This run uses the ASAP7 PDK with modified .lib files. The gates' delay, capacitance and power values were changed, so the results differ from those of the original ASAP7. The other PDK files (.lef, .gds, wire RC) are unchanged.

`config.mk`:
```
export PLATFORM = asap7
export DESIGN_NAME = noc_tile_flit_tx
export DESIGN_NICKNAME = d
export VERILOG_FILES = /design/src/rtl/noc_flit_pkg.sv /design/src/rtl/noc_sat_counter.sv /design/src/rtl/noc_tile_flit_tx.sv
export SDC_FILE = /design/constraint.sdc
export NUM_CORES = 1
export LEC_CHECK = 0
export BUFFER_PORTS_ARGS = -buffer_cell BUFx2_ASAP7_75t_R
export CAP_MARGIN = 40
export CORE_MARGIN = 1
export CORE_UTILIZATION = 55
export CORNER = TC
export CTS_CLUSTER_SIZE = 24
export DETAILED_ROUTE_END_ITERATION = 12
export PLACE_DENSITY = 0.85
export RECOVER_POWER = 50
export SLEW_MARGIN = 25
export SYNTH_ARGS = -nofsm -noshare
export SYNTH_HDL_FRONTEND = slang
export SYNTH_SLANG_ARGS = --single-unit
export TC_NLDM_LIB_FILES = /design/modified/asap7sc7p5t_AO_RVT_TT_nldm_211120.lib /design/modified/asap7sc7p5t_INVBUF_RVT_TT_nldm_220122.lib /design/modified/asap7sc7p5t_OA_RVT_TT_nldm_211120.lib /design/modified/asap7sc7p5t_SIMPLE_RVT_TT_nldm_211120.lib /design/modified/asap7sc7p5t_SEQ_RVT_TT_nldm_220123.lib
export TNS_END_PERCENT = 30
```
`constraint.sdc`:
```
# times in ps, capacitances in fF
create_clock -name clk -period 700 [get_ports clk]
set_clock_uncertainty 15 [all_clocks]
set_input_delay 140 -clock clk [delete_from_list [all_inputs] [get_ports clk]]
set_output_delay 140 -clock clk [all_outputs]
set_load 2 [all_outputs]
```
`src/rtl/noc_flit_pkg.sv`:
```
// Shared flit format definitions for the tile transmitter and the router flit parser.
package noc_flit_pkg;

    localparam int unsigned COORD_W    = 8;
    localparam int unsigned PAYLOAD_W  = 46;
    localparam int unsigned DEST_X_MSB = 63;
    localparam int unsigned DEST_X_LSB = 56;
    localparam int unsigned DEST_Y_MSB = 55;
    localparam int unsigned DEST_Y_LSB = 48;
    localparam int unsigned TYPE_MSB   = 47;
    localparam int unsigned TYPE_LSB   = 46;
    localparam int unsigned PAYLOAD_MSB = 45;

    typedef enum logic [1:0] {
        FLIT_SINGLE = 2'b00,
        FLIT_HEAD   = 2'b01,
        FLIT_BODY   = 2'b10,
        FLIT_TAIL   = 2'b11
    } flit_type_e;

    typedef enum logic {
        TX_IDLE = 1'b0,
        TX_SEND = 1'b1
    } tx_state_e;

    // Flit type from the position of the flit within its packet.
    function automatic flit_type_e flit_type_of(input logic first, input logic last);
        if (first && last) return FLIT_SINGLE;
        if (first)         return FLIT_HEAD;
        if (last)          return FLIT_TAIL;
        return FLIT_BODY;
    endfunction

    function automatic logic is_pkt_end(input flit_type_e t);
        return (t == FLIT_SINGLE) || (t == FLIT_TAIL);
    endfunction

endpackage

```
`src/rtl/noc_sat_counter.sv`:
```
// Event counter that sticks at all-ones instead of wrapping.
module noc_sat_counter #(
    parameter int unsigned WIDTH = 32
) (
    input  logic             clk,
    input  logic             reset,
    input  logic             inc,
    output logic [WIDTH-1:0] count
);

    always_ff @(posedge clk or posedge reset) begin
        if (reset) begin
            count <= '0;
        end else if (inc && (count != '1)) begin
            count <= count + WIDTH'(1);
        end
    end

endmodule

```
`src/rtl/noc_tile_flit_tx.sv`:
```
// Tile-side flit transmitter: packs command + payload words into typed flits
// and holds each flit in a single output register under router backpressure.
module noc_tile_flit_tx
    import noc_flit_pkg::*;
#(
    parameter int unsigned FLIT_WIDTH = 64,
    parameter int unsigned LEN_W      = 8,
    parameter int unsigned CNT_W      = 32
) (
    input  logic                  clk,
    input  logic                  reset,
    input  logic                  cmd_valid,
    output logic                  cmd_ready,
    input  logic [COORD_W-1:0]    cmd_dest_x,
    input  logic [COORD_W-1:0]    cmd_dest_y,
    input  logic [LEN_W-1:0]      cmd_len,
    input  logic                  data_valid,
    output logic                  data_ready,
    input  logic [PAYLOAD_W-1:0]  data_in,
    output logic [FLIT_WIDTH-1:0] flit_out,
    output logic                  valid_out,
    input  logic                  ready_in,
    output logic                  busy,
    output logic [CNT_W-1:0]      flits_sent_count,
    output logic [CNT_W-1:0]      packets_sent_count,
    output logic [CNT_W-1:0]      stall_count,
    output logic                  len_err
);

    tx_state_e               state_q, state_d;
    logic [COORD_W-1:0]      dest_x_q, dest_y_q;
    logic [LEN_W-1:0]        remaining_q;
    logic                    first_q;
    logic [FLIT_WIDTH-1:0]   flit_q, flit_d;
    logic                    valid_q;
    logic                    len_err_q;
    logic                    cmd_hs, data_hs, last_word;
    logic                    flit_acc, pkt_acc, stall_ev;
    flit_type_e              cur_type, out_type;

    assign cmd_hs    = cmd_valid && cmd_ready;
    assign data_hs   = data_valid && data_ready;
    assign last_word = (remaining_q == LEN_W'(1));
    assign cur_type  = flit_type_of(first_q, last_word);

    // State register.
    always_ff @(posedge clk or posedge reset) begin
        if (reset) state_q <= TX_IDLE;
        else       state_q <= state_d;
    end

    // Next-state logic.
    always_comb begin
        state_d = state_q;
        case (state_q)
            TX_IDLE: if (cmd_hs && (cmd_len != '0)) state_d = TX_SEND;
            TX_SEND: if (data_hs && last_word)      state_d = TX_IDLE;
            default: state_d = TX_IDLE;
        endcase
    end

    // Handshake outputs; a payload word is taken only when the output slot frees.
    always_comb begin
        cmd_ready  = 1'b0;
        data_ready = 1'b0;
        case (state_q)
            TX_IDLE: cmd_ready  = 1'b1;
            TX_SEND: data_ready = !valid_q || ready_in;
            default: ;
        endcase
    end

    always_comb begin
        flit_d = '0;
        flit_d[DEST_X_MSB:DEST_X_LSB] = dest_x_q;
        flit_d[DEST_Y_MSB:DEST_Y_LSB] = dest_y_q;
        flit_d[TYPE_MSB:TYPE_LSB]     = cur_type;
        flit_d[PAYLOAD_MSB:0]         = data_in;
    end

    // Packet context and output register.
    always_ff @(posedge clk or posedge reset) begin
        if (reset) begin
            dest_x_q    <= '0;
            dest_y_q    <= '0;
            remaining_q <= '0;
            first_q     <= 1'b0;
            flit_q      <= '0;
            valid_q     <= 1'b0;
            len_err_q   <= 1'b0;
        end else begin
            if (cmd_hs) begin
                if (cmd_len == '0) begin
                    len_err_q <= 1'b1;
                end else begin
                    dest_x_q    <= cmd_dest_x;
                    dest_y_q    <= cmd_dest_y;
                    remaining_q <= cmd_len;
                    first_q     <= 1'b1;
                end
            end
            if (data_hs) begin
                flit_q      <= flit_d;
                valid_q     <= 1'b1;
                remaining_q <= remaining_q - LEN_W'(1);
                first_q     <= 1'b0;
            end else if (ready_in) begin
                valid_q <= 1'b0;
            end
        end
    end

    assign out_type = flit_type_e'(flit_q[TYPE_MSB:TYPE_LSB]);
    assign flit_acc = valid_q && ready_in;
    assign pkt_acc  = flit_acc && is_pkt_end(out_type);
    assign stall_ev = valid_q && !ready_in;

    noc_sat_counter #(.WIDTH(CNT_W)) u_flits_cnt (
        .clk(clk), .reset(reset), .inc(flit_acc), .count(flits_sent_count)
    );
    noc_sat_counter #(.WIDTH(CNT_W)) u_pkts_cnt (
        .clk(clk), .reset(reset), .inc(pkt_acc), .count(packets_sent_count)
    );
    noc_sat_counter #(.WIDTH(CNT_W)) u_stall_cnt (
        .clk(clk), .reset(reset), .inc(stall_ev), .count(stall_count)
    );

    assign flit_out  = flit_q;
    assign valid_out = valid_q;
    assign len_err   = len_err_q;
    assign busy      = (state_q == TX_SEND) || valid_q;

endmodule

```
`asap7_excerpts/config.mk`:
```
# From asap7/config.mk (excerpt)
# The design's config.mk overrides what is set with ?=.
export DONT_USE_CELLS          = *x1p*_ASAP7* *xp*_ASAP7*
export DONT_USE_CELLS          += SDF* ICG*
export MIN_ROUTING_LAYER       ?= M2
export MIN_CLK_ROUTING_LAYER   ?= M4
export MAX_ROUTING_LAYER       ?= M7
```
`asap7_excerpts/tech.lef`:
```
# From asap7/lef/asap7_tech_1x_201209.lef (excerpt)
LAYER M1
  TYPE ROUTING ;
  DIRECTION VERTICAL ;
  PITCH 0.036 ;
  WIDTH 0.018 ;
END M1
LAYER M2
  TYPE ROUTING ;
  DIRECTION HORIZONTAL ;
  WIDTH 0.018 ;
  PITCH 0.045 0.036 ;
END M2
LAYER M3
  TYPE ROUTING ;
  DIRECTION VERTICAL ;
  PITCH 0.036 ;
  WIDTH 0.018 ;
END M3
LAYER M4
  TYPE ROUTING ;
  DIRECTION HORIZONTAL ;
  PITCH 0.048 ;
  WIDTH 0.024 ;
END M4
LAYER M5
  TYPE ROUTING ;
  DIRECTION VERTICAL ;
  PITCH 0.048 ;
  WIDTH 0.024 ;
END M5
LAYER M6
  TYPE ROUTING ;
  DIRECTION HORIZONTAL ;
  PITCH 0.064 ;
  WIDTH 0.032 ;
END M6
LAYER M7
  TYPE ROUTING ;
  DIRECTION VERTICAL ;
  PITCH 0.064 ;
  WIDTH 0.032 ;
  TYPE ROUTING ;
  DIRECTION VERTICAL ;
END M7
# From asap7/lef/asap7sc7p5t_28_R_1x_220121a.lef (excerpt)
SITE asap7sc7p5t
  CLASS CORE ;
  SIZE 0.054 BY 0.270 ;
END asap7sc7p5t
```
`asap7_excerpts/setRC.tcl`:
```
# From asap7/setRC.tcl (excerpt)
# kohm/um and fF/um, for estimates until the routed wires are extracted.
set_layer_rc -layer M2 -resistance 4.62311E-02 -capacitance 1.84542E-01
set_layer_rc -layer M3 -resistance 3.63251E-02 -capacitance 1.53955E-01
set_layer_rc -layer M4 -resistance 2.03083E-02 -capacitance 1.89434E-01
set_layer_rc -layer M5 -resistance 1.93005E-02 -capacitance 1.71593E-01
set_layer_rc -layer M6 -resistance 1.18619E-02 -capacitance 1.76146E-01
set_layer_rc -layer M7 -resistance 1.25311E-02 -capacitance 1.47030E-01
set_wire_rc -signal -resistance 3.23151E-02 -capacitance 1.73323E-01
set_wire_rc -clock -resistance 5.13971E-02 -capacitance 1.44549E-01
```
`asap7_excerpts/modified/cells.lib`:
```
/* Modified .lib (not the original ASAP7 values) */
/* An excerpt, not the whole library; the values are the modified ones that the flow read. Cells:
   for some kinds of gate, the type with the most total area after synthesis of run 1. Some cells of
   the worst setup path after synthesis of run 1 are included. Delay tables are given for some arcs
   of that path, cut to the rows and columns near its slews and loads. Further tables are examples,
   with their first few index points only. Units and nominal conditions, the same in each file, are
   given once. Everything else is left out. */
/* /design/modified/asap7sc7p5t_AO_RVT_TT_nldm_211120.lib (modified) */
library (asap7sc7p5t_AO_RVT_TT_nldm_211120) {
  delay_model : table_lookup;
  capacitive_load_unit (1,ff);
  leakage_power_unit : "1pW";
  time_unit : "1ps";
  voltage_unit : "1V";
  nom_voltage : 0.7;
  lu_table_template (delay_template_7x7_x1) {
    variable_1 : input_net_transition;
    variable_2 : total_output_net_capacitance;
  }
  cell (AO21x1_ASAP7_75t_R) {
    area : 0.08748;
    leakage_power () {
      value : 115.266;
    }
    pin (Y) {
      direction : output;
      function : "(A1 * A2) + (B)";
      timing () {
        related_pin : "A1";
        timing_sense : positive_unate;
        timing_type : combinational;
        cell_rise (delay_template_7x7_x1) {
          index_1 ("5, 10, 20");
          index_2 ("0.72, 1.44, 2.88");
          values ( \
            "11.7799, 14.092, 18.2934", \
            "12.5627, 14.8737, 19.0711", \
            "14.0005, 16.3139, 20.5199" \
          );
        }
      }
    }
    pin (A1) {
      direction : input;
      capacitance : 0.617188;
    }
    pin (A2) {
      direction : input;
      capacitance : 0.632722;
    }
    pin (B) {
      direction : input;
      capacitance : 0.633518;
    }
  }
}
/* /design/modified/asap7sc7p5t_INVBUF_RVT_TT_nldm_220122.lib (modified) */
library (asap7sc7p5t_INVBUF_RVT_TT_nldm_211120) {
  lu_table_template (delay_template_7x7_x1) {
    variable_1 : input_net_transition;
    variable_2 : total_output_net_capacitance;
  }
  cell (BUFx2_ASAP7_75t_R) {
    area : 0.0729;
    leakage_power () {
      value : 118.691;
    }
    pin (Y) {
      direction : output;
      function : "A";
      timing () {
        related_pin : "A";
        timing_sense : positive_unate;
        timing_type : combinational;
        cell_fall (delay_template_7x7_x1) {
          index_1 ("10, 20");
          index_2 ("2.88, 5.76, 11.52");
          values ( \
            "13.4703, 16.5231, 22.1367", \
            "15.5551, 18.569, 24.2418" \
          );
        }
      }
    }
    pin (A) {
      direction : input;
      capacitance : 0.470166;
    }
  }
  cell (INVx1_ASAP7_75t_R) {
    area : 0.04374;
    leakage_power () {
      value : 50.1356;
    }
    pin (Y) {
      direction : output;
      function : "!A";
      timing () {
        related_pin : "A";
        timing_sense : negative_unate;
        timing_type : combinational;
        cell_rise (delay_template_7x7_x1) {
          index_1 ("5, 10, 20");
          index_2 ("0.72, 1.44, 2.88");
          values ( \
            "4.69686, 6.69205, 10.5913", \
            "5.91556, 7.89881, 11.7728", \
            "7.88338, 10.3826, 14.3919" \
          );
        }
      }
    }
    pin (A) {
      direction : input;
      capacitance : 0.570334;
    }
  }
}
/* /design/modified/asap7sc7p5t_OA_RVT_TT_nldm_211120.lib (modified) */
library (asap7sc7p5t_OA_RVT_TT_nldm_211120) {
  lu_table_template (delay_template_7x7_x1) {
    variable_1 : input_net_transition;
    variable_2 : total_output_net_capacitance;
  }
  power_lut_template (power_template_7x7_x1) {
    variable_1 : input_transition_time;
    variable_2 : total_output_net_capacitance;
  }
  cell (OA21x2_ASAP7_75t_R) {
    area : 0.10206;
    leakage_power () {
      value : 140.479;
    }
    pin (Y) {
      direction : output;
      function : "(A1 * B) + (A2 * B)";
      timing () {
        related_pin : "A1";
        timing_sense : positive_unate;
        timing_type : combinational;
        cell_rise (delay_template_7x7_x1) {
          index_1 ("5, 10, 20");
          index_2 ("1.44, 2.88, 5.76");
          values ( \
            "14.3037, 16.8046, 21.1453", \
            "15.3351, 17.8343, 22.1696", \
            "17.5799, 20.0412, 24.3841" \
          );
        }
      }
      internal_power () {
        related_pin : "B";
        when : "(!A1 * A2)";
        rise_power (power_template_7x7_x1) {
          index_1 ("5, 10, 20");
          index_2 ("1.44, 2.88, 5.76");
          values ( \
            "0.109844, 0.115153, 0.120538", \
            "0.107503, 0.112651, 0.118174", \
            "0.104856, 0.10724, 0.113238" \
          );
        }
      }
    }
    pin (A1) {
      direction : input;
      capacitance : 0.682261;
    }
    pin (A2) {
      direction : input;
      capacitance : 0.719416;
    }
    pin (B) {
      direction : input;
      capacitance : 0.704364;
    }
  }
}
/* /design/modified/asap7sc7p5t_SIMPLE_RVT_TT_nldm_211120.lib (modified) */
library (asap7sc7p5t_SIMPLE_RVT_TT_nldm_211120) {
  lu_table_template (delay_template_7x7_x1) {
    variable_1 : input_net_transition;
    variable_2 : total_output_net_capacitance;
  }
  power_lut_template (power_template_7x7_x1) {
    variable_1 : input_transition_time;
    variable_2 : total_output_net_capacitance;
  }
  cell (AND2x2_ASAP7_75t_R) {
    area : 0.08748;
    leakage_power () {
      value : 98.8588;
    }
    pin (Y) {
      direction : output;
      function : "(A * B)";
      timing () {
        related_pin : "B";
        timing_sense : positive_unate;
        timing_type : combinational;
        cell_fall (delay_template_7x7_x1) {
          index_1 ("10, 20, 40");
          index_2 ("1.44, 2.88");
          values ( \
            "22.7677, 26.1905", \
            "26.8098, 30.2103", \
            "33.9159, 37.4344" \
          );
        }
      }
    }
    pin (A) {
      direction : input;
      capacitance : 0.41566;
    }
    pin (B) {
      direction : input;
      capacitance : 0.452637;
    }
  }
  cell (NAND2x1_ASAP7_75t_R) {
    area : 0.08748;
    leakage_power () {
      value : 84.849;
    }
    pin (Y) {
      direction : output;
      function : "(!A) + (!B)";
      timing () {
        related_pin : "A";
        timing_sense : negative_unate;
        timing_type : combinational;
        cell_rise (delay_template_7x7_x1) {
          index_1 ("5, 10");
          index_2 ("0.72, 1.44, 2.88");
          values ( \
            "7.67905, 9.87256, 14.1509", \
            "8.94845, 11.214, 15.478" \
          );
        }
      }
    }
    pin (A) {
      direction : input;
      capacitance : 0.970379;
    }
    pin (B) {
      direction : input;
      capacitance : 0.970524;
    }
  }
  cell (NOR2x1_ASAP7_75t_R) {
    area : 0.08748;
    leakage_power () {
      value : 54.1614;
    }
    pin (Y) {
      direction : output;
      function : "(!A * !B)";
      timing () {
        related_pin : "A";
        timing_sense : negative_unate;
        timing_type : combinational;
        cell_rise (delay_template_7x7_x1) {
          index_1 ("5, 10, 20");
          index_2 ("0.72, 1.44, 2.88");
          values ( \
            "8.26157, 10.759, 15.6791", \
            "9.60001, 12.1172, 17.0628", \
            "11.7251, 14.526, 19.4982" \
          );
        }
      }
    }
    pin (A) {
      direction : input;
      capacitance : 1.13154;
    }
    pin (B) {
      direction : input;
      capacitance : 1.14941;
    }
  }
  cell (OR2x2_ASAP7_75t_R) {
    area : 0.08748;
    pin (Y) {
      direction : output;
      function : "(A) + (B)";
      timing () {
        related_pin : "B";
        timing_sense : positive_unate;
        timing_type : combinational;
        cell_fall (delay_template_7x7_x1) {
          index_1 ("5, 10");
          index_2 ("2.88, 5.76");
          values ( \
            "16.4935, 20.0664", \
            "17.3392, 20.9266" \
          );
        }
      }
    }
    pin (A) {
      direction : input;
      capacitance : 0.506717;
    }
    pin (B) {
      direction : input;
      capacitance : 0.520764;
    }
  }
  cell (OR4x1_ASAP7_75t_R) {
    area : 0.10206;
    leakage_power () {
      value : 60.4023;
    }
    pin (Y) {
      direction : output;
      function : "(A) + (B) + (C) + (D)";
    }
    pin (A) {
      direction : input;
      capacitance : 0.596175;
    }
    pin (B) {
      direction : input;
      capacitance : 0.551855;
    }
    pin (C) {
      direction : input;
      capacitance : 0.547777;
    }
    pin (D) {
      direction : input;
      capacitance : 0.567232;
    }
  }
  cell (TIEHIx1_ASAP7_75t_R) {
    area : 0.04374;
    leakage_power () {
      value : 0.911906;
    }
    pin (H) {
      direction : output;
      function : "1";
    }
  }
  cell (XNOR2x2_ASAP7_75t_R) {
    area : 0.16038;
    leakage_power () {
      value : 130.095;
    }
    pin (Y) {
      direction : output;
      function : "(A * B) + (!A * !B)";
      timing () {
        related_pin : "A";
        timing_sense : positive_unate;
        timing_type : combinational;
        when : "B";
        cell_rise (delay_template_7x7_x1) {
          index_1 ("5, 10, 20");
          index_2 ("1.44, 2.88, 5.76");
          values ( \
            "13.183, 15.4078, 19.2286", \
            "13.8781, 16.1026, 19.9241", \
            "15.2315, 17.4487, 21.2559" \
          );
        }
      }
      internal_power () {
        related_pin : "B";
        when : "!A";
        rise_power (power_template_7x7_x1) {
          index_1 ("5, 10");
          index_2 ("1.44, 2.88");
          values ( \
            "0.298712, 0.303493", \
            "0.296297, 0.300879" \
          );
        }
      }
    }
    pin (A) {
      direction : input;
      capacitance : 0.914296;
    }
    pin (B) {
      direction : input;
      capacitance : 0.883927;
    }
  }
}
/* /design/modified/asap7sc7p5t_SEQ_RVT_TT_nldm_220123.lib (modified) */
library (asap7sc7p5t_SEQ_RVT_TT_nldm_220123) {
  lu_table_template (delay_template_7x7) {
    variable_1 : input_net_transition;
    variable_2 : total_output_net_capacitance;
  }
  power_lut_template (passive_power_template_7x1) {
    variable_1 : input_transition_time;
  }
  cell (DFFASRHQNx1_ASAP7_75t_R) {
    area : 0.37908;
    leakage_power () {
      value : 187.561;
    }
    pin (QN) {
      direction : output;
      function : "IQN";
      timing () {
        related_pin : "CLK";
        timing_sense : non_unate;
        timing_type : rising_edge;
        cell_rise (delay_template_7x7) {
          index_1 ("5, 10");
          index_2 ("0.72, 1.44, 2.88");
          values ( \
            "40.5159, 44.6134, 51.3513", \
            "41.8785, 45.9745, 52.717" \
          );
        }
      }
    }
    pin (CLK) {
      direction : input;
      capacitance : 0.55085;
      internal_power () {
        when : "(!D * !RESETN * !SETN * !QN)";
        rise_power (passive_power_template_7x1) {
          index_1 ("5, 10, 20");
          values ( \
            "0.213611, 0.211286, 0.207382" \
          );
        }
      }
    }
    pin (D) {
      direction : input;
      capacitance : 0.668398;
    }
    pin (RESETN) {
      direction : input;
      capacitance : 0.88035;
    }
    pin (SETN) {
      direction : input;
      capacitance : 1.28455;
    }
    ff (IQN,IQNN) {
      clear : "!SETN";
      clocked_on : "CLK";
      next_state : "!D";
      preset : "!RESETN";
    }
  }
}
```
Results with the modified .lib:
## Word level (Yosys, flattened, before mapping)

Cells that the tools add are included.

| storage, ports and cells | value |
|---|---|
| output and inout bits | 165 |
| logic and storage cells | 72 |
| flip-flop bits (word level) | 188 |

| operators by class | value |
|---|---|
| eq/ne operators | 6 |
| add/subtract/negate cells | 4 |
| reduce and logical (&&, ||, !) cells | 24 |
| mux-type cells | 25 |
| bitwise operators | 2 |

Operators with widths:

| operator | number |
|---|---|
| $add A32 B1 Y32 const B | 3 |
| $ne A32 B32 Y1 const B | 3 |
| $mux W8 | 3 |
| $mux W1 | 15 |
| $mux W2 | 6 |
| $logic_and A1 B1 Y1 | 11 |
| $eq A8 B1 Y1 const B | 1 |
| $logic_not A8 Y1 | 1 |
| $reduce_bool A8 Y1 | 1 |
| $sub A8 B1 Y8 const B | 1 |
| $reduce_and A2 Y1 | 3 |
| $reduce_bool A2 Y1 | 2 |
| $logic_or A1 B1 Y1 | 3 |
| $eq A2 B2 Y1 const B | 1 |
| $logic_not A1 Y1 | 2 |
| $logic_not A2 Y1 | 1 |
| $ne A2 B2 Y1 const B | 1 |
| $not A1 Y1 | 2 |
| $pmux W1 S2 | 1 |

## Longest topological paths before layout

Gate-level depths: netlist of run 1.

| depth | value |
|---|---|
| word-level depth | 9 |
| gate-level depth with buffers | 7 |
| mapped depth without buffers | 5 |

## Cells and area by module

From an unflattened synthesis of run 1, not the netlist that was laid out.

| second synthesis, totals | value |
|---|---|
| cells, all modules | 899 |
| area total of the unflattened synthesis | 135.929 um^2 |

By module, submodules not included:

| module | seq. area each (um^2) | area each (um^2) | instances | cells each |
|---|---|---|---|---|
| noc_sat_counter | 12.131 | 25.253 | 3 | 168 |
| noc_tile_flit_tx | 34.875 | 60.172 | 1 | 395 |

## Least setup slack after synthesis of run 1

OpenSTA, ideal clock, no wires.

| path | value |
|---|---|
| path type | input-to-output |
| start point | input port ready_in |
| end point | output port data_ready |
| data arrival time | 199.4 ps |
| stages | 3 |
| setup slack | 345.6 ps |
| path buffers | 1 |
| path through | OR2x2 -> BUFx2 -> AND2x2 |

| between the ends | value |
|---|---|
| word-level cells in the longest chain between the ends | 2 |

RTL lines:

| what | line | text |
|---|---|---|
| start: declaration | noc_tile_flit_tx.sv:22 | `input logic ready_in,` |
| $logic_or A1 B1 Y1 | noc_tile_flit_tx.sv:68 | `TX_SEND: data_ready = !valid_q \|\| ready_in;` |
| $mux W1 | noc_tile_flit_tx.sv:66 | `case (state_q)` |
| end: declaration | noc_tile_flit_tx.sv:18 | `output logic data_ready,` |

No other way between the ends.

## Use of the excerpt's cells after synthesis of run 1

Instances and area:

| cell | number | total area (um^2) |
|---|---|---|
| DFFASRHQNx1 | 188 | 71.267 |
| XNOR2x2 | 79 | 12.670 |
| OA21x2 | 81 | 8.267 |
| INVx1 | 176 | 7.698 |
| OR4x1 | 60 | 6.124 |
| OR2x2 | 58 | 5.074 |
| NAND2x1 | 38 | 3.324 |
| BUFx2 | 33 | 2.406 |
| AND2x2 | 16 | 1.400 |
| AO21x1 | 13 | 1.137 |
| NOR2x1 | 12 | 1.050 |
| TIEHIx1 | 1 | 0.044 |
| other types (20) | 128 | 14.332 |
| total | 883 | 134.792 |

## Cell delays on the worst setup path before layout of run 1

OpenSTA, ideal clock, no wires.

| launch | value |
|---|---|
| path type | input-to-output |
| arrival at the input port | 140.0 ps |

Arcs:

| cell | arc | transitions | input slew (ps) | fanout | load (fF) | cell delay (ps) |
|---|---|---|---|---|---|---|
| OR2x2 | B->Y | fall->fall | 0.0 | 6 | 3.06 | 15.9 |
| BUFx2 | A->Y | fall->fall | 10.7 | 10 | 6.49 | 17.4 |
| AND2x2 | B->Y | fall->fall | 15.1 | 1 | 2.00 | 26.2 |

| end of the path | value |
|---|---|
| data arrival time | 199.4 ps |
| required time | 545.0 ps |
| setup slack | 345.6 ps |

Results with the modified .lib:
==> flow_summary.toml, run 1 <==
[logic_synthesis]
ys.warnings.count = 1
syn_avg_cell_area_um2 = 0.153
ys_seq_elements = 188
synth_top_area_cell = "DFFASRHQNx1"
synth_area_leaders = "DFFASRHQNx1 53%, XNOR2x2 9.4%, OA21x2 6.1%"
synth_top_area_share_pct = 52.9
synth_cell_type_count = 32
synth_area_um2 = 135
seq_area_frac_synth_pct = 52.9
synthCells = 883

[sta]
fin_tns_setup_ps = 0
finalHoldViolCount = 0
clock.fmax_mhz = 2530
final_max_slew_viol_count = 52
rsz0062_at_grt = "false"
worstMarginPinSlew_ps = 341
slew_headroom_pct = -6.66
finalCritPeriodShare_pct = 56.4
final-setup-viol-count = 0
timing.final.crit_period_ps = 395

[clock_network]
clk_pin_slew_ps = 11
root_buffer = "BUFx4"
cts_buffers = 17
hold_buffers = 0
htree_num_levels = 4
cts_tree = "done"
clock_path_buffers = 2
clock-sinks = 188
clkLatencyLatePin_ps = 47
cts_resized = 0
cts_setup_buffers = 0

[power]
ir_worst_vdd_uv = 2240
p_leak_nw = 87.0
power.density_nw_per_um2 = 5460

[grt]
grt_pass1_vias = 8861
globalRouteTotalUtil_pct = 10.7
grt_max_degree = 106
overflow = 0
grt_pass1_wl_um = 4310

[critical_path]
r2r-start = "u_pkts_cnt.count[25]"
worstSetupEndpointType = "asynchronous set/reset pin"
cp.required_ps = 746
startpoint_type = "primary input"
arrival_ps = 441
ff2ff_path_depth = 5
r2r-end = "u_pkts_cnt.count[1]"
critPathKind = "primary input to asynchronous set/reset pin"
crit_start = "reset"
r2r_slack_ps = 402
worstPathMaxFanout = 84

[routing]
dr.pass1.iters = 4
vias_per_cell = 6.62
drc = 0
route.vias.total = 9425
wl_per_cell_um = 1.93
wl_um = 2750
ant_nets = 0
drt_iter0_markers = 195

[flow_run]
maxCapViolations = 1

[place]
routabilityCongestion = 0.563
place_inst = 1393
port_buffers = 239
place_hpwl_um = 2080

[cells_and_area]
final_common_cell = "BUFx2"
diodes = 0
drive_above_1_share_pct = 39.5
final_cell_mix = "244 x BUFx2, 188 x DFFASRHQNx1, 188 x TIEHIx1, 176 x INVx1, 81 x OA21x2"
area_growth_pct = 24.0
instances_no_fill = 1424
fin_nets = 1374

[floorplanning]
die_h_um = 17.7
design.core.area_um2 = 240
placementRows = 57
die_w_um = 17.7
start_util_pct = 56.1
dieArea_um2 = 312
ios = 240

[worst_hold_path]
min_to = "u_flits_cnt.count[31]"
hold_class = "register to register"
hold_depth = 1
holdCritStartpoint = "u_flits_cnt.count[31]"

[run_status]
violations = "max-capacitance violations, max-slew violations"
outcome = "complete, but fails checks"
==> synth_stat cells (all sizes together) <==
cell	count
BUF	37
AOI21	1
AND5	1
AND2	16
AO21	13
OR3	47
AO221	3
OAI21	11
OR4	60
AOI211	1
TIEHI	1
INV	176
NOR3	5
AND3	3
XOR2	1
OA21	81
AND4	6
OA211	3
OR2	58
AO32	3
OR5	32
NOR2	12
DFFASRHQN	188
XNOR2	85
NAND2	39
==> worst max-delay path: stages <==
cell	delay [ps]
BUFx2	9
INVx1	130
BUFx2	101
==> cell families (layout without fill, tap and decap cells) <==
| group | count (synthesis) | after routing | share of synthesized area [%] |
|---|---|---|---|
| DFF | 188 | 188 | 52.9 |
| and+or+nand+nor | 279 | 279 | 19.9 |
| xor gates and xnor gates | 86 | 86 | 10.3 |
| buffers and inverters | 213 | 453 | 7.86 |
| other | 1 | 188 | 0.0324 |
| AOI/OAI and AO/OA | 116 | 116 | 8.99 |
==> cell type report <==
cell class,count,area (µm²)
clock buffers,18,3.46
clock inverters,12,2.04
fillers,1198,73.1
inverters,176,7.70
multi-input cells,481,52.9
flip-flops and latches,188,71.3
well taps,114,3.32
tie cells,188,8.22
repair buffers,247,18.2
==> metal layers <==
metal | vias up | global-route usage, % | wire length [µm]
M7 | - | 0 | 0
M6 | 0 | 0 | 0
M5 | 0 | 3.76 | 153
M4 | 150 | 4.74 | 375
M3 | 724 | 20.7 | 1330
M2 | 5054 | 23.8 | 886
M1 | 3497 | - | -
==> how the worst max path moves through the flow <==
stage,endpoint,slack (ps),depth (start not counted)
2_1_floorplan,dest_x_q[0],126,1
3_3_place_gp,remaining_q[6],297,6
3_5_place_dp,data_ready,313,4
4_1_cts,data_ready,312,4
5_1_grt,flit_out[22],293,3
6_report,u_pkts_cnt.count[24],305,3
==> where the power goes <==
part / internal, mW / switching (mW) / total [mW] / leakage [nW]
logic: 0.131 / 0.196 / 0.327 / 58.7
clock network: 0.0805 / 0.135 / 0.216 / 6.11
registers: 0.314 / 0.0554 / 0.370 / 22.2
==> through the flow <==
step	area (µm²)	hold slack (ps)	util [%]	total power [mW]	setup slack, ps
floorplan	143	28.7	-	0.611	126
global placement	161	30.7	67.1	0.693	297
detailed placement	162	30.9	67.5	0.703	313
CTS	168	30.7	69.8	0.919	312
global route	167	32.2	69.6	0.944	293
finish	167	31.0	69.6	0.912	305
==> state kept, by name, indices dropped and copies added (netlist names) <==
name and flops:
state_q 1, flit_out 64, dest_x_q 8, len_err 1, first_q 1, valid_out 1
dest_y_q 8, remaining_q 8, u_pkts_cnt.count 32, u_flits_cnt.count 32, u_stall_cnt.count 32
(Power assumes the default switching activity.)
==> inputs of run 2 (changes only) <==
clock period = 390 ps   (was 700 ps; I/O delays follow)
Results with the modified .lib:
==> flow_summary.toml, run 2 (same netlist as run 1, synthesis figures left out) <==
[critical_path]
r2r-start = "valid_out"
cp.required_ps = 432
arrival_ps = 372
critPathKind = "primary input to asynchronous set/reset pin"
worstPathMaxFanout = 66
worstSetupEndpointType = "asynchronous set/reset pin"
startpoint_type = "primary input"
r2r-end = "flit_out[44]"
ff2ff_path_depth = 5
r2r_slack_ps = 104

[routing]
wl_m2_um = 895
ant_nets = 0
dr_wl_m3_um = 1310
wl_m4_um = 361
dr.pass1.iters = 4
vias_per_cell = 6.62
route.vias.total = 9462
drt_iter0_markers = 238
wl_um = 2710
wl_per_cell_um = 1.90
drc = 0

[run_status]
outcome = "complete, but fails checks"
violations = "max-capacitance violations, max-slew violations"

[grt]
overflow = 0
grt_max_degree = 67
grt_pass1_vias = 8821
globalRouteTotalUtil_pct = 10.6
grt_pass1_wl_um = 4320

[clock_network]
clock_path_buffers = 2
hold_buffers = 0
cts_tree = "done"
cts_resized = 0
cts_setup_buffers = 0
root_buffer = "BUFx4"
htree_num_levels = 4
clk_pin_slew_ps = 14
clkLatencyLatePin_ps = 46
clock-sinks = 188
cts_buffers = 17

[sta]
finalCritPeriodShare_pct = 84.6
finalHoldViolCount = 0
fin_tns_setup_ps = 0
worst_slack_ps = 59.9
worst_hold_slack_ps = 29.5
final-setup-viol-count = 0
rsz0062_at_grt = "false"
timing.final.crit_period_ps = 330
clock.fmax_mhz = 3030
final_max_slew_viol_count = 67
slew_headroom_pct = -41.8
worstMarginPinSlew_ps = 454

[floorplanning]
die_h_um = 17.7
placementRows = 57
start_util_pct = 56.1
design.core.area_um2 = 240
dieArea_um2 = 312
ios = 240
die_w_um = 17.7

[cells_and_area]
final_cell_mix = "242 x BUFx2, 188 x DFFASRHQNx1, 188 x TIEHIx1, 176 x INVx1, 81 x OA21x2"
diodes = 0
final_common_cell = "BUFx2"
drive_above_1_share_pct = 39.8
largest_register_ffs = 64
nFillCells = 1226
fin_nets = 1378
stdcell_area_um2 = 168
final_util_pct = 70.0
instances_no_fill = 1429
area_growth_pct = 24.7

[power]
internal_power_mw = 0.946
power_switching_mw = 0.694
p_leak_nw = 87.7
ir_worst_vdd_uv = 4030
p_seq_share_pct = 40.4
power.density_nw_per_um2 = 9760
total_power_mw = 1.64
p_comb_share_pct = 35.6
swShare_pct = 42.3
pwr-share-clk_pct = 24.0

[place]
routabilityCongestion = 0.561
post-place-ws_ps = 86.5
dpl_cell_area_um2 = 162
place_hpwl_um = 2050
place_inst = 1398
port_buffers = 239

[worst_hold_path]
hold_depth = 2
hold_class = "primary input to register"
holdCritStartpoint = "cmd_dest_y[0]"
min_to = "dest_y_q[0]"

[flow_run]
maxCapViolations = 1
[run 2: cell count changes in the layout (fill, tap and decap cells not counted), sizes merged]
cell | before | now
CKINVDC | 4 | 6
INV | 184 | 182
BUF | 265 | 270
[run 2: final cells by class]
| type | instances | area, µm² | area share (%) |
|---|---|---|---|
| sequential | 188 | 71.3 | 42.4 |
| multi-input combinational | 481 | 52.9 | 31.5 |
| timing repair buffer | 251 | 18.6 | 11.1 |
| tie | 188 | 8.22 | 4.89 |
| inverter | 176 | 7.70 | 4.58 |
| clock buffer | 19 | 3.54 | 2.11 |
| tap | 114 | 3.32 | 1.98 |
| clock inverter | 12 | 2.51 | 1.49 |
[run 2: worst max path at each step]
| stage | from | slack [ps] | cells past startpoint | to |
|---|---|---|---|---|
| 3_5_place_dp | ready_in | 86 | 7 | remaining_q[2] |
| 3_3_place_gp | ready_in | 87 | 6 | flit_out[44] |
| 5_1_grt | reset | 51 | 3 | flit_out[57] |
| 2_1_floorplan | reset | 94 | 1 | dest_x_q[0] |
| 6_report | reset | 60 | 3 | flit_out[61] |
| 4_1_cts | valid_out | 104 | 3 | data_ready |
[run 2: power groups by stage]
stage / clock (mW) / combinational (mW) / sequential (mW)
after floorplan: 0 / 0.445 / 0.650
after global placement: 0 / 0.581 / 0.665
after detailed placement: 0 / 0.587 / 0.668
after CTS: 0.399 / 0.589 / 0.662
after global routing: 0.414 / 0.618 / 0.671
final: 0.393 / 0.584 / 0.663
[run 2: per-layer routing]
| metal | share of wire (%) | vias up | global-route usage [%] |
|---|---|---|---|
| M3 | 48 | 712 | 20.6 |
| M2 | 33 | 5092 | 24.3 |
| M4 | 13 | 154 | 4.32 |
| M1 | - | 3504 | - |
| M5 | 5.3 | 0 | 3.56 |
| M6 | 0 | 0 | 0 |
| M7 | 0 | - | 0 |
[run 2: critical path: stages]
cell,delay (ps)
BUFx2,9
INVx1,180
BUFx2,80
